`config.mk`:
```
export PLATFORM = asap7
export DESIGN_NAME = proc_control_unit
export DESIGN_NICKNAME = d
export VERILOG_FILES = /design/src/rtl/proc_control_unit.sv
export SDC_FILE = /design/constraint.sdc
export NUM_CORES = 1
export LEC_CHECK = 0
export BUFFER_PORTS_ARGS = -buffer_cell BUFx4_ASAP7_75t_R
export CAP_MARGIN = 0
export CORE_UTILIZATION = 46
export CORNER = WC
export DETAILED_ROUTE_END_ITERATION = 10
export PLACE_DENSITY = 0.83
export SETUP_SLACK_MARGIN = 50.0
export SYNTH_ARGS = -nofsm -noshare
export SYNTH_HDL_FRONTEND = slang
export SYNTH_SLANG_ARGS = --single-unit
```
`constraint.sdc`:
```
# times in ps, capacitances in fF
create_clock -name Clkb -period 335 [get_ports Clkb]
set_input_delay 50.25 -clock Clkb [delete_from_list [all_inputs] [get_ports Clkb]]
set_output_delay 50.25 -clock Clkb [all_outputs]
set_load 0.5 [all_outputs]
```
`src/rtl/proc_control_unit.sv`:
```
// proc_control_unit: step sequencer for the 10-bit processor datapath.
// Latches one instruction on Run and walks IDLE -> T1 [-> T2 [-> T3]] -> IDLE,
// issuing Moore-decoded register enables, bus-drive selects and ALU controls.
module proc_control_unit #(
    parameter int unsigned NUM_REGS = 4
) (
    input  logic                Clkb,
    input  logic                Rst,
    input  logic                Run,
    input  logic [9:0]          Instr,
    output logic [NUM_REGS-1:0] Rin,
    output logic [NUM_REGS-1:0] Rout,
    output logic                ExtOut,
    output logic                Ain,
    output logic                Gin,
    output logic                Gout,
    output logic [3:0]          AddSub,
    output logic                Busy,
    output logic                Done
);

    typedef enum logic [1:0] {StIdle, StT1, StT2, StT3} state_e;

    localparam logic [3:0] OpLoad = 4'd0;
    localparam logic [3:0] OpCopy = 4'd1;
    localparam logic [3:0] OpAdd  = 4'd2;
    localparam logic [3:0] OpSub  = 4'd3;
    localparam logic [3:0] OpXor  = 4'd4;
    localparam logic [3:0] OpNot  = 4'd5;

    localparam logic [3:0] AluAdd = 4'd0;
    localparam logic [3:0] AluSub = 4'd1;
    localparam logic [3:0] AluXor = 4'd2;
    localparam logic [3:0] AluNot = 4'd3;

    state_e     state_q, state_d;
    logic [9:0] ir_q, ir_d;

    logic [3:0]          op;
    logic                is_arith;
    logic [NUM_REGS-1:0] rx_oh, ry_oh;
    logic [3:0]          alu_op;
    logic                unused_ir;

    function automatic logic [NUM_REGS-1:0] onehot(input logic [1:0] n);
        logic [NUM_REGS-1:0] oh;
        oh    = '0;
        oh[n] = 1'b1;
        return oh;
    endfunction

    assign op        = ir_q[3:0];
    assign is_arith  = (op == OpAdd) || (op == OpSub) || (op == OpXor);
    assign rx_oh     = onehot(ir_q[9:8]);
    assign ry_oh     = onehot(ir_q[7:6]);
    // Reserved field is latched with the word but never decoded.
    assign unused_ir = ^ir_q[5:4];

    // ALU select for the second step of the three-step operations.
    always_comb begin
        alu_op = AluAdd;
        if (op == OpSub) alu_op = AluSub;
        if (op == OpXor) alu_op = AluXor;
    end

    // State and instruction latch; falling edge to match the datapath flops.
    always_ff @(negedge Clkb or posedge Rst) begin
        if (Rst) begin
            state_q <= StIdle;
            ir_q    <= '0;
        end else begin
            state_q <= state_d;
            ir_q    <= ir_d;
        end
    end

    // Next step: accept only while idle; step count depends on the opcode.
    always_comb begin
        state_d = state_q;
        ir_d    = ir_q;
        unique case (state_q)
            StIdle: begin
                if (Run) begin
                    ir_d    = Instr;
                    state_d = StT1;
                end
            end
            StT1:    state_d = (is_arith || op == OpNot) ? StT2 : StIdle;
            StT2:    state_d = is_arith ? StT3 : StIdle;
            StT3:    state_d = StIdle;
            default: state_d = StIdle;
        endcase
    end

    // Moore outputs from step and IR; at most one bus driver per step.
    always_comb begin
        Rin    = '0;
        Rout   = '0;
        ExtOut = 1'b0;
        Ain    = 1'b0;
        Gin    = 1'b0;
        Gout   = 1'b0;
        AddSub = '0;
        Done   = 1'b0;
        Busy   = (state_q != StIdle);
        unique case (state_q)
            StT1: begin
                case (op)
                    OpLoad: begin
                        ExtOut = 1'b1;
                        Rin    = rx_oh;
                        Done   = 1'b1;
                    end
                    OpCopy: begin
                        Rout = ry_oh;
                        Rin  = rx_oh;
                        Done = 1'b1;
                    end
                    OpAdd, OpSub, OpXor: begin
                        Rout = rx_oh;
                        Ain  = 1'b1;
                    end
                    OpNot: begin
                        Rout   = rx_oh;
                        Gin    = 1'b1;
                        AddSub = AluNot;
                    end
                    // Undefined opcodes complete as a one-step no-op.
                    default: Done = 1'b1;
                endcase
            end
            StT2: begin
                if (is_arith) begin
                    Rout   = ry_oh;
                    Gin    = 1'b1;
                    AddSub = alu_op;
                end else if (op == OpNot) begin
                    Gout = 1'b1;
                    Rin  = rx_oh;
                    Done = 1'b1;
                end
            end
            StT3: begin
                Gout = 1'b1;
                Rin  = rx_oh;
                Done = 1'b1;
            end
            default: ;
        endcase
    end

endmodule

```
`asap7_excerpts/config.mk`:
```
# Excerpt of asap7/config.mk
# The design's config.mk overrides what is set with ?=.
export DONT_USE_CELLS          = *x1p*_ASAP7* *xp*_ASAP7*
export DONT_USE_CELLS          += SDF* ICG*
export IO_PLACER_H             ?= M4
export IO_PLACER_V             ?= M5
export PLACE_DENSITY ?= 0.60
export MIN_ROUTING_LAYER       ?= M2
export MIN_CLK_ROUTING_LAYER   ?= M4
export MAX_ROUTING_LAYER       ?= M7
```
`asap7_excerpts/tech.lef`:
```
# Excerpt of asap7/lef/asap7_tech_1x_201209.lef
LAYER M1
  TYPE ROUTING ;
  DIRECTION VERTICAL ;
  PITCH 0.036 ;
  WIDTH 0.018 ;
END M1
LAYER M2
  TYPE ROUTING ;
  DIRECTION HORIZONTAL ;
  WIDTH 0.018 ;
  PITCH 0.045 0.036 ;
END M2
LAYER M3
  TYPE ROUTING ;
  DIRECTION VERTICAL ;
  PITCH 0.036 ;
  WIDTH 0.018 ;
END M3
LAYER M4
  TYPE ROUTING ;
  DIRECTION HORIZONTAL ;
  PITCH 0.048 ;
  WIDTH 0.024 ;
END M4
LAYER M5
  TYPE ROUTING ;
  DIRECTION VERTICAL ;
  PITCH 0.048 ;
  WIDTH 0.024 ;
END M5
LAYER M6
  TYPE ROUTING ;
  DIRECTION HORIZONTAL ;
  PITCH 0.064 ;
  WIDTH 0.032 ;
END M6
LAYER M7
  TYPE ROUTING ;
  DIRECTION VERTICAL ;
  PITCH 0.064 ;
  WIDTH 0.032 ;
  TYPE ROUTING ;
  DIRECTION VERTICAL ;
END M7
# Excerpt of asap7/lef/asap7sc7p5t_28_R_1x_220121a.lef
SITE asap7sc7p5t
  CLASS CORE ;
  SIZE 0.054 BY 0.270 ;
END asap7sc7p5t
```
`asap7_excerpts/setRC.tcl`:
```
# Excerpt of asap7/setRC.tcl
# kohm/um and fF/um, for estimates until the routed wires are extracted.
set_layer_rc -layer M2 -resistance 4.62311E-02 -capacitance 1.84542E-01
set_layer_rc -layer M3 -resistance 3.63251E-02 -capacitance 1.53955E-01
set_layer_rc -layer M4 -resistance 2.03083E-02 -capacitance 1.89434E-01
set_layer_rc -layer M5 -resistance 1.93005E-02 -capacitance 1.71593E-01
set_layer_rc -layer M6 -resistance 1.18619E-02 -capacitance 1.76146E-01
set_layer_rc -layer M7 -resistance 1.25311E-02 -capacitance 1.47030E-01
set_wire_rc -signal -resistance 3.23151E-02 -capacitance 1.73323E-01
set_wire_rc -clock -resistance 5.13971E-02 -capacitance 1.44549E-01
```
`asap7_excerpts/cells.lib`:
```
/* Parts of the Liberty data used for synthesis and timing (excerpt, values as in the source).
   Cells: for some kinds of gate, the type with the most total area after synthesis of run 1. The
   tables are samples, cut to their first index points. All files have the units and conditions of
   the first. Everything else is left out. */
/* asap7/lib/NLDM/asap7sc7p5t_AO_RVT_SS_nldm_211120.lib.gz */
library (asap7sc7p5t_AO_RVT_SS_nldm_211120) {
  delay_model : table_lookup;
  capacitive_load_unit (1,ff);
  leakage_power_unit : "1pW";
  time_unit : "1ps";
  voltage_unit : "1V";
  nom_temperature : 100;
  nom_voltage : 0.63;
  operating_conditions (PVT_0P63V_100C) {
    process : 1;
    temperature : 100;
    voltage : 0.63;
  }
  cell (AO21x2_ASAP7_75t_R) {
    area : 0.10206;
    leakage_power () {
      value : 2239.41;
    }
    pin (Y) {
      direction : output;
      function : "(A1 * A2) + (B)";
    }
    pin (A1) {
      direction : input;
      capacitance : 0.514953;
      rise_capacitance : 0.514953;
      fall_capacitance : 0.508024;
    }
    pin (A2) {
      direction : input;
      capacitance : 0.529686;
      rise_capacitance : 0.529686;
      fall_capacitance : 0.529582;
    }
    pin (B) {
      direction : input;
      capacitance : 0.530288;
      rise_capacitance : 0.526534;
      fall_capacitance : 0.530288;
    }
  }
}
/* asap7/lib/NLDM/asap7sc7p5t_OA_RVT_SS_nldm_211120.lib.gz */
library (asap7sc7p5t_OA_RVT_SS_nldm_211120) {
  cell (OA21x2_ASAP7_75t_R) {
    area : 0.10206;
    leakage_power () {
      value : 2495.68;
    }
    pin (Y) {
      direction : output;
      function : "(A1 * B) + (A2 * B)";
    }
    pin (A1) {
      direction : input;
      capacitance : 0.513005;
      rise_capacitance : 0.508331;
      fall_capacitance : 0.513005;
    }
    pin (A2) {
      direction : input;
      capacitance : 0.542924;
      rise_capacitance : 0.542924;
      fall_capacitance : 0.542145;
    }
    pin (B) {
      direction : input;
      capacitance : 0.531608;
      rise_capacitance : 0.531608;
      fall_capacitance : 0.525547;
    }
  }
}
/* asap7/lib/NLDM/asap7sc7p5t_SEQ_RVT_SS_nldm_220123.lib */
library (asap7sc7p5t_SEQ_RVT_SS_nldm_220123) {
  power_lut_template (passive_power_template_7x1) {
    variable_1 : input_transition_time;
  }
  cell (DFFASRHQNx1_ASAP7_75t_R) {
    area : 0.37908;
    leakage_power () {
      value : 4004.39;
    }
    pin (QN) {
      direction : output;
      function : "IQN";
    }
    pin (CLK) {
      direction : input;
      capacitance : 0.433982;
      rise_capacitance : 0.433982;
      fall_capacitance : 0.433396;
      internal_power () {
        when : "(!D * !RESETN * !SETN * !QN)";
        rise_power (passive_power_template_7x1) {
          index_1 ("5, 10");
          values ( \
            "0.212268, 0.210696" \
          );
        }
      }
    }
    pin (D) {
      direction : input;
      capacitance : 0.527811;
      rise_capacitance : 0.527811;
      fall_capacitance : 0.521693;
    }
    pin (RESETN) {
      direction : input;
      capacitance : 0.704025;
      rise_capacitance : 0.704025;
      fall_capacitance : 0.701066;
    }
    pin (SETN) {
      direction : input;
      capacitance : 1.02641;
      rise_capacitance : 1.02641;
      fall_capacitance : 1.0259;
    }
    ff (IQN,IQNN) {
      clear : "!SETN";
      clocked_on : "CLK";
      next_state : "!D";
      preset : "!RESETN";
    }
  }
}
/* asap7/lib/NLDM/asap7sc7p5t_SIMPLE_RVT_SS_nldm_211120.lib.gz */
library (asap7sc7p5t_SIMPLE_RVT_SS_nldm_211120) {
  cell (AND4x1_ASAP7_75t_R) {
    area : 0.10206;
    leakage_power () {
      value : 1383.4;
    }
    pin (Y) {
      direction : output;
      function : "(A * B * C * D)";
    }
    pin (A) {
      direction : input;
      capacitance : 0.553061;
      rise_capacitance : 0.552403;
      fall_capacitance : 0.553061;
    }
    pin (B) {
      direction : input;
      capacitance : 0.510941;
      rise_capacitance : 0.510941;
      fall_capacitance : 0.502132;
    }
    pin (C) {
      direction : input;
      capacitance : 0.507309;
      rise_capacitance : 0.507309;
      fall_capacitance : 0.496968;
    }
    pin (D) {
      direction : input;
      capacitance : 0.526481;
      rise_capacitance : 0.526481;
      fall_capacitance : 0.514802;
    }
  }
  cell (OR3x1_ASAP7_75t_R) {
    area : 0.08748;
    leakage_power () {
      value : 1201.74;
    }
    pin (Y) {
      direction : output;
      function : "(A) + (B) + (C)";
    }
    pin (A) {
      direction : input;
      capacitance : 0.549179;
      rise_capacitance : 0.549179;
      fall_capacitance : 0.548439;
    }
    pin (B) {
      direction : input;
      capacitance : 0.510903;
      rise_capacitance : 0.504309;
      fall_capacitance : 0.510903;
    }
    pin (C) {
      direction : input;
      capacitance : 0.511424;
      rise_capacitance : 0.50249;
      fall_capacitance : 0.511424;
    }
  }
}
```
# Word level (Yosys, flattened, before mapping)
# Index checks and enable logic that the tools add are counted.
# totals
output_inout_bits,18
input_bits,13
regBits,12
elab_cells,58
# classes
magnitude_cmp,4
reduce_logical,12
muxes,31
eq_ne,9
# op_table
cell,count
two-way mux 4 bit,6
one-hot mux 4 bit (2 select lines),3
one-hot mux 4 bit (3 select lines),1
two-way mux 1 bit,11
== test 4 x 2 -> 1 bit (second input constant),2
== test 4 x 3 -> 1 bit (second input constant),2
two-way mux 2 bit,4
one-hot mux 2 bit (4 select lines),1
less-than comparator 2 x 3 -> 1 bit (second input constant),2
demux 1 bit (select 2 bit),2
== test 2 bit (second input constant),2
== test 4 x 1 -> 1 bit (second input constant),1
greater-or-equal comparator 2 x 1 -> 1 bit (second input constant),2
zero test 4 bit,1
one-hot mux 1 bit (2 select lines),2
OR reduction 4 bit,1
logical OR 1 bit,3
one-hot mux 1 bit (3 select lines),1
OR reduction 3 bit,1
== test 2 x 1 -> 1 bit (second input constant),1
logical AND 1 bit,2
zero test 2 bit,1
inequality test 2 bit (second input constant),1
AND reduction 2 bit,1
2 further kinds,2

# Logic depth before layout (Yosys ltp)
# Gate-level depths: netlist of run 1.
# depth
depth_word,7
mapped_depth,5

# The excerpt's cells in the synthesized netlist of run 1
# synth_cells_by_type
lib_cell,count,area_um2
DFFASRHQNx1,10,3.791
OA21x2,18,1.837
AND4x1,8,0.816
OR3x1,8,0.700
AO21x2,5,0.510
other types (23),55,4.841
total,104,12.495

==> results_dict.tcl, run 1 <==
set metrics [dict create \
    skew_ps 6.53 \
    synth-seq-cells 10 \
    cts_sinks 10 \
    nNetsFinal 205 \
    setup_viol 25 \
    min-delay-path-class "reg -> reg" \
    drv_cap 0 \
    yosysUniqueCellTypes 28 \
    crit_type "reg -> out" \
    dieHeight_um 7.21 \
    ys_seq_area_share_pct 30.3 \
    grt_overflow 0 \
    path_cells "BUFx3, AND3x1, OA211x2, AO21x2, BUFx6f" \
    critPathLaunchType "flip-flop" \
    layout_setup_ws_ps -288 \
    io_pins 31 \
    fin_cells 229 \
    place_inst 202 \
    crit_path_top_delay_cell "DFFASRHQNx1" \
    slowest_delay_ps 116 \
    grt_max_degree 11 \
    grt_pass1_vias 1242 \
    ys_warn_count 1 \
    die_w_um 7.21 \
    vdd_drop_max_mv 4.85 \
    cts_buffers 3 \
    worstPathArrival_ps 572 \
    clk_latency_ps 82 \
    m4_usage_pct 2.79 \
    netlist_area_sq_um 12.5 \
    drc 0 \
    dr.pass1.iters 2 \
    finalHoldViolations 0 \
    power_density_nw_per_um2 9420 \
    use_m3_pct 16.8 \
    core-area_sq_um 26.6 \
    place_congestion 0.459 \
    power.leakage_nw 342 \
    rrSetupSlack_ps -63 \
    routed_wl_um 329 \
    die_area_sq_um 52.0 \
    n_antenna_cell 0 \
    dp_hpwl_um 225 \
    drive_gt1_share_pct 63.9 \
    grt.total_usage_pct 7.94 \
    outcome "finished with violations" \
    maxSlewHeadroom_pct 61.0 \
    final_cell_area_sq_um 21.9 \
    cts_tree "built" \
    drtAntennaViolNets 0 \
    num_vias 1321 \
    yosysMostFrequentCell "OA21x2" \
    p_total_uw 206 \
    synth_area_leaders "DFFASRHQNx1, OA21x2, AND4x1" \
    top_usage_layer "M3" \
    clockBufferDepth 2 \
    ys.flop_type "DFFASRHQNx1" \
    root_buffer "BUFx2" \
    worstReg2RegEnd "ir_q[7]$_DFFE_NP0P_" \
    worst_slew_pin_slew_ps 125 \
    drv_slew 0 \
    viasPerCell 5.77 \
    initialDrtViolationCount 15 \
    avgSynthCellArea_sq_um 0.120 \
    area_growth_pct 75.3 \
    async_flop_share_pct 100 \
    violations "negative setup slack" \
    rsz0062_at_grt "yes" \
    rr_startpoint "state_q[0]$_DFFE_NP0P_" \
    grt_first_pass_wirelength_um 524 \
    start_util_pct 47.0 \
    cp-endpoint "Rout[3]" \
    rows 19 \
    portBuffers 26 \
    path_clk_slew_ps 16 \
    placed_area_sq_um 18.9 \
    cts_hold_buffers 0 \
    r2r_cells 10 \
    setup.worst_path.start "ir_q[1]$_DFFE_NP0P_" \
    cp-end-kind "output port" \
    ctsHtreeMaxLevel 1 \
    yosys.area.top_type "DFFASRHQNx1" \
    wire_per_inst_um 1.44 \
    use_m2_pct 14.8 \
    crit_fanout 5 \
    syn_inst 104 \
    worstPathRequired_ps 285 \
    pre_cts_ws_ps -220 \
    netlist_top_cells_count "OA21x2, DFFASRHQNx1, INVx1, AND4x1, OR3x1" \
    yosysTopAreaCellShare_pct 30.3 \
    tns_ps -4860 \
]
## worst min-delay path by stage
stage	start	end	cells past startpoint
after floorplan	ir_q[7]$_DFFE_NP0P_	ir_q[7]$_DFFE_NP0P_	2
after global placement	ir_q[7]$_DFFE_NP0P_	ir_q[7]$_DFFE_NP0P_	3
after detailed placement	ir_q[7]$_DFFE_NP0P_	ir_q[7]$_DFFE_NP0P_	3
after CTS	ir_q[3]$_DFFE_NP0P_	state_q[1]$_DFFE_NP0P_	2
after global routing	ir_q[7]$_DFFE_NP0P_	ir_q[7]$_DFFE_NP0P_	3
final	ir_q[7]$_DFFE_NP0P_	ir_q[7]$_DFFE_NP0P_	3
## registers in the layout, indices dropped and copies added, names as in the netlist
name / cells
state_q: 2
ir_q: 8
## through the flow
stage               utilization [%]  hold slack, ps
floorplan                         -             127
global placement               70.9             157
detailed placement             70.9             163
CTS                            80.5             162
global route                   82.3             171
finish                         82.3             164
## kinds of logic after synthesis
kind of cell,share of synthesized area [%]
compound gates,24.2
simple gates,32.9
other cells,0.700
buf+inv,10.5
flops,30.3
xor+xnor,1.40
## report_power, final
group / internal (mW) / total (mW) / leakage (nW) / switching (mW)
Combinational: 0.0721 / 0.122 / 306 / 0.0495
Sequential: 0.0361 / 0.0461 / 25.5 / 0.0100
Clock: 0.0210 / 0.0382 / 10.6 / 0.0172
Total: 0.129 / 0.206 / 342 / 0.0767
## final cells by class
type / instances / area (sq um)
clock buffer: 4 / 0.423
clock inverter: 10 / 0.437
fill: 111 / 4.69
inverter: 12 / 1.08
multi-input combinational: 72 / 7.36
sequential: 10 / 3.79
tap: 38 / 1.11
tie: 12 / 0.525
timing repair buffer: 71 / 7.17
## per-layer routing
metal | vias up | part of all wire (%) | routed length [um]
M1 | 523 | - | -
M7 | - | 0 | 0
M3 | 104 | 51 | 169
M2 | 677 | 31 | 103
M6 | 0 | 0 | 0
M4 | 17 | 13 | 42
M5 | 0 | 4.3 | 14
## what timing repair did
| item | CTS | global route |
|---|---|---|
| pin swaps | 22 | 8 |
| setup buffers | 9 | 5 |
| resized for setup | 39 | 5 |
| setup endpoints to repair | 26 | 26 |
## cells in the final DEF, fill, tap and decap left out
| master | instances |
|---|---|
| AND2x2 | 6 |
| AND2x4 | 2 |
| AND3x1 | 5 |
| AND3x2 | 4 |
| AND4x1 | 8 |
| AND5x1 | 2 |
| AO21x1 | 1 |
| AO21x2 | 5 |
| AO32x1 | 1 |
| BUFx10 | 1 |
| BUFx12f | 1 |
| BUFx2 | 32 |
| BUFx3 | 10 |
| BUFx4 | 11 |
| BUFx4f | 4 |
| BUFx6f | 16 |
| CKINVDCx16 | 1 |
| DFFASRHQNx1 | 10 |
| INVx1 | 16 |
| INVx2 | 3 |
| INVx4 | 1 |
| INVx6 | 1 |
| NAND2x1 | 2 |
| NAND2x2 | 1 |
| NOR2x1 | 2 |
| OA211x2 | 3 |
| OA21x2 | 18 |
| OAI21x1 | 1 |
| OR2x2 | 1 |
| OR2x6 | 1 |
| OR3x1 | 8 |
| TIEHIx1 | 10 |
| TIELOx1 | 2 |
| XOR2x1 | 1 |
## worst max-delay path: cells and delay by family, from the launching register on
kind / cells / cell delay, ps
AOI/OAI and AO/OA: 2 / 107
buffers and inverters: 2 / 71
DFF: 1 / 116
and+or+nand+nor: 1 / 29
(Power assumes the default switching activity.)
==> inputs of run 2 (changes only) <==
--- a/config.mk
+++ b/config.mk
@@ -5,7 +5,7 @@
 export SDC_FILE = /design/constraint.sdc
 export NUM_CORES = 1
 export LEC_CHECK = 0
-export BUFFER_PORTS_ARGS = -buffer_cell BUFx4_ASAP7_75t_R
+export BUFFER_PORTS_ARGS = -buffer_cell BUFx2_ASAP7_75t_R
 export CAP_MARGIN = 0
 export CORE_UTILIZATION = 46
 export CORNER = WC
==> run 2 against run 1 <==
Effect of this change: critical endpoint is now Rout[2]; worst setup slack lost 0.20 ps; the flow still finishes with violations (negative setup slack); utilization shrank 5.5 points; largest power group unchanged; design area shrank 6.7%; clock power rose by 1%; hold slack gained 0.60 ps; combinational power down 11%; critical path depth stayed put; die area unchanged; count of clock-buffer cells in the layout stayed put.
==> results_dict.tcl, run 2 (synthesis gave the netlist of run 1 again) <==
set metrics [dict create \
    outcome "finished with violations" \
    violations "negative setup slack" \
    top_register "ir_q" \
    setup_viol 25 \
    die_area_sq_um 52.0 \
    final_common_cell "BUFx2" \
    clockBufferDepth 2 \
    drtAntennaViolNets 0 \
    power_density_nw_per_um2 9550 \
    dr_wl_m3_um 151 \
    routed_wl_um 294 \
    r2r_cells 10 \
    multi_input_area_sq_um 7.36 \
    rr_startpoint "state_q[0]$_DFFE_NP0P_" \
    wl_m4_um 29 \
    drive_gt1_share_pct 63.4 \
    placed_area_sq_um 18.2 \
    place_congestion 0.463 \
    timing.critical_path.buf_inv 1 \
    critPathLaunchType "flip-flop" \
    skew_ps 6.22 \
    drv_cap 0 \
    initialDrtViolationCount 16 \
    grt.total_usage_pct 7.07 \
    layout_common_cells "BUFx2, BUFx3, OA21x2" \
    wl_m2_um 100 \
    setup.worst_path.start "ir_q[2]$_DFFE_NP0P_" \
    clk_latency_ps 80 \
    area_growth_pct 63.6 \
    place_inst 203 \
    path_cells "XOR2x1, AND4x1, OA21x2, AO21x2, BUFx3" \
    grt_overflow 0 \
    cp-endpoint "Rout[2]" \
    slowest_delay_ps 122 \
    reg_top3 "ir_q: 8 flops, state_q: 2 flops" \
    vdd_drop_max_mv 5.08 \
    root_buffer "BUFx2" \
    rows 19 \
    worstPathRequired_ps 285 \
    n_antenna_cell 0 \
    wire_per_inst_um 1.31 \
    rrSetupSlack_ps -67 \
    ctsHtreeMaxLevel 1 \
    dieHeight_um 7.21 \
    grt_max_degree 11 \
    critical_path.top_delay_family "flip-flops" \
    dp_hpwl_um 230 \
    crit_fanout 6 \
    start_util_pct 47.0 \
    maxUsedRoutingLayer "M5" \
    crit_path_top_delay_cell "DFFASRHQNx1" \
    worst_slew_pin_slew_ps 123 \
    worstReg2RegEnd "ir_q[7]$_DFFE_NP0P_" \
    p_total_uw 195 \
    die_w_um 7.21 \
    nFillCells 139 \
    nNetsFinal 200 \
    cts_sinks 10 \
    io_pins 31 \
    num_vias 1247 \
    finalHoldViolations 0 \
    core-area_sq_um 26.6 \
    portBuffers 26 \
    layout_setup_ws_ps -288 \
    regArea_sq_um 3.79 \
    tns_ps -4815 \
    final_cell_area_sq_um 20.4 \
    dr.pass1.iters 2 \
    rsz0062_at_grt "yes" \
    cts_tree "built" \
    min-delay-path-class "in -> async" \
    path_clk_slew_ps 19 \
    worstPathArrival_ps 572 \
    cts_buffers 3 \
    grt_first_pass_wirelength_um 480 \
    power.leakage_nw 290 \
    viasPerCell 5.57 \
    cp-end-kind "output port" \
    cts_hold_buffers 0 \
    grt_pass1_vias 1225 \
    crit_type "reg -> out" \
    cp_num_cells 5 \
    drv_slew 0 \
    maxSlewHeadroom_pct 61.7 \
    drc 0 \
    fin_cells 224 \
    largest_reg_flops 8 \
    pre_cts_ws_ps -201 \
]
[run 2: stage by stage]
step,hold WS [ps],utilization (%)
finish,165,76.9
floorplan,127,-
CTS,164,75.3
global route,162,76.9
detailed placement,164,68.4
global placement,158,68.4
[run 2: repair_timing]
action                                  4_1_cts  5_1_grt
resized for setup                            25        8
setup buffers                                 6        2
endpoints found under the setup margin       26       26
pin swaps                                     9       10
[run 2: how the worst min path moves through the flow]
stage                                     end  slack [ps]  cells past startpoint
after global placement    ir_q[7]$_DFFE_NP0P_         158                      3
after floorplan           ir_q[7]$_DFFE_NP0P_         127                      2
final                     ir_q[8]$_DFFE_NP0P_         165                      2
after global routing      ir_q[6]$_DFFE_NP0P_         162                      2
after CTS                 ir_q[7]$_DFFE_NP0P_         164                      3
after detailed placement  ir_q[7]$_DFFE_NP0P_         164                      3
[run 2: power by group]
part           total, mW  leakage (nW)  internal (mW)  switching [mW]
sequential        0.0476          25.5         0.0361          0.0115
combinational      0.109           253         0.0644          0.0443
clock             0.0387          10.6         0.0211          0.0177
total              0.195           290          0.122          0.0734
[run 2: cell type report]
| class | count | area share, % |
|---|---|---|
| inverter | 12 | 5.28 |
| timing repair buffer | 66 | 28.0 |
| multi-input combinational | 72 | 36.0 |
| tie | 12 | 2.57 |
| clock buffer | 4 | 2.07 |
| clock inverter | 10 | 2.14 |
| sequential | 10 | 18.5 |
| tap | 38 | 5.42 |
[run 2: per-layer routing]
| layer | track usage, % | vias up |
|---|---|---|
| M1 | - | 513 |
| M6 | 0 | 0 |
| M3 | 15.4 | 72 |
| M4 | 2.38 | 14 |
| M5 | 3.77 | 0 |
| M7 | 0 | - |
| M2 | 12.9 | 648 |
==> inputs of run 3 (changes only) <==
--- a/config.mk
+++ b/config.mk
@@ -12,6 +12,7 @@
 export DETAILED_ROUTE_END_ITERATION = 10
 export PLACE_DENSITY = 0.83
 export SETUP_SLACK_MARGIN = 50.0
+export SKIP_CTS_REPAIR_TIMING = 1
 export SYNTH_ARGS = -nofsm -noshare
 export SYNTH_HDL_FRONTEND = slang
 export SYNTH_SLANG_ARGS = --single-unit
==> run 3 against run 2 <==
Effect of this change: the run still ends with negative setup slack unresolved; hold slack better by 0.81 ps; design area down 1.3%; power down 1.6%; first-iteration DRC count down 13%; final cell count down 0.89%; critical path type unchanged.
==> results_dict.tcl, run 3 (synthesis gave the netlist of run 1 again) <==
set metrics [dict create \
    rows 19 \
    grt_pass1_vias 1193 \
    power_density_nw_per_um2 9520 \
    root_buffer "BUFx2" \
    wire_per_inst_um 1.30 \
    dieHeight_um 7.21 \
    p_total_uw 192 \
    place_congestion 0.463 \
    nNetsFinal 198 \
    setup.worst_path.start "ir_q[2]$_DFFE_NP0P_" \
    critPathLaunchType "flip-flop" \
    rrSetupSlack_ps -46 \
    path_clk_slew_ps 18 \
    crit_fanout 6 \
    path_cells "OR3x1, OAI21x1, AO32x1, AND3x2, BUFx3" \
    rr_startpoint "state_q[0]$_DFFE_NP0P_" \
    setup_viol 25 \
    drv_slew 0 \
    clockBufferDepth 2 \
    worstPathRequired_ps 285 \
    cp-end-kind "output port" \
    p_seq_share_pct 25.0 \
    drive_gt1_share_pct 63.6 \
    grt_overflow 0 \
    die_w_um 7.21 \
    crit_path_top_delay_cell "DFFASRHQNx1" \
    outcome "finished with violations" \
    min-delay-path-class "in -> async" \
    core-area_sq_um 26.6 \
    layout_setup_ws_ps -287 \
    largest_reg_flops 8 \
    finalHoldViolations 0 \
    start_util_pct 47.0 \
    worst_slew_pin_slew_ps 123 \
    final_cell_area_sq_um 20.2 \
    placed_area_sq_um 18.2 \
    grt.total_usage_pct 6.66 \
    grt_first_pass_wirelength_um 454 \
    reg_top3 "ir_q: 8 flops, state_q: 2 flops" \
    cts_tree "built" \
    area_growth_pct 61.5 \
    top_register "ir_q" \
    maxSlewHeadroom_pct 61.6 \
    num_vias 1230 \
    p_sw_uw 72.7 \
    p_comb_share_pct 55.0 \
    cts_sinks 10 \
    io_pins 31 \
    skew_ps 6.82 \
    drtAntennaViolNets 0 \
    violations "negative setup slack" \
    slowest_delay_ps 122 \
    r2r_cells 9 \
    worstReg2RegEnd "ir_q[7]$_DFFE_NP0P_" \
    vdd_drop_max_mv 4.91 \
    crit_type "reg -> out" \
    portBuffers 26 \
    n_antenna_cell 0 \
    final_common_cell "BUFx2" \
    routed_wl_um 288 \
    clk_latency_ps 81 \
    p_int_uw 119 \
    swShare_pct 37.9 \
    grt_max_degree 11 \
    rsz0062_at_grt "yes" \
    dr.pass1.iters 2 \
    drc 0 \
    die_area_sq_um 52.0 \
    initialDrtViolationCount 14 \
    dp_hpwl_um 230 \
    worstPathArrival_ps 572 \
    ctsHtreeMaxLevel 1 \
    power.leakage_nw 282 \
    cts_buffers 3 \
    drv_cap 0 \
    layout_common_cells "BUFx2, OA21x2, BUFx3" \
    viasPerCell 5.54 \
    p_clk_share_pct 20.0 \
]
-- run 3: worst max-delay path, delay by kind of cell (launching register included) --
kind                   cells  cell delay, ps
AO/OA/AOI/OAI              2              68
AND/OR/NAND/NOR            2             108
buffers and inverters      1              25
flip-flops                 1             122
-- run 3: worst max path at each step --
stage	slack, ps	cells past startpoint	to
finish	-287	5	Rin[2]
global placement	-197	5	Rin[3]
global route	-297	5	Rout[2]
CTS	-292	5	Rout[2]
floorplan	-164	4	Rin[3]
detailed placement	-201	5	Rout[2]
-- run 3: final cells by class --
cell class | instances | area (sq um)
Multi-Input combinational cell | 72 | 7.36
Fill cell | 150 | 6.42
Timing Repair Buffer | 64 | 5.44
Sequential cell | 10 | 3.79
Tap cell | 38 | 1.11
Inverter | 12 | 1.09
Tie cell | 12 | 0.525
Clock inverter | 10 | 0.437
Clock buffer | 4 | 0.423
-- run 3: power by group through the flow --
stage,registers [mW],logic [mW],clock network (mW)
global route,0.0485,0.110,0.0410
CTS,0.0477,0.0913,0.0385
floorplan,0.0461,0.0598,0.00567
global placement,0.0475,0.0891,0.00567
finish,0.0480,0.106,0.0384
detailed placement,0.0481,0.0908,0.00567
-- run 3: metrics by stage --
step / hold WS (ps) / cells / worst slack [ps] / TNS (ps) / utilization, %
after CTS: 164 / 216 / -292 / -4687 / 71.4
final: 166 / 222 / -287 / -4656 / 75.9
after global routing: 163 / 222 / -297 / -4875 / 75.9
after global placement: 158 / 203 / -197 / -3474 / 68.4
after detailed placement: 164 / 203 / -201 / -3549 / 68.4
after floorplan: 127 / 114 / -164 / -2343 / -
-- run 3: per-layer routing --
metal | wire [um] | GRT usage [%]
M2 | 99 | 12.2
M3 | 146 | 14.9
M4 | 27 | 2.05
M5 | 14 | 3.27
M6 | 0 | 0
M7 | 0 | 0
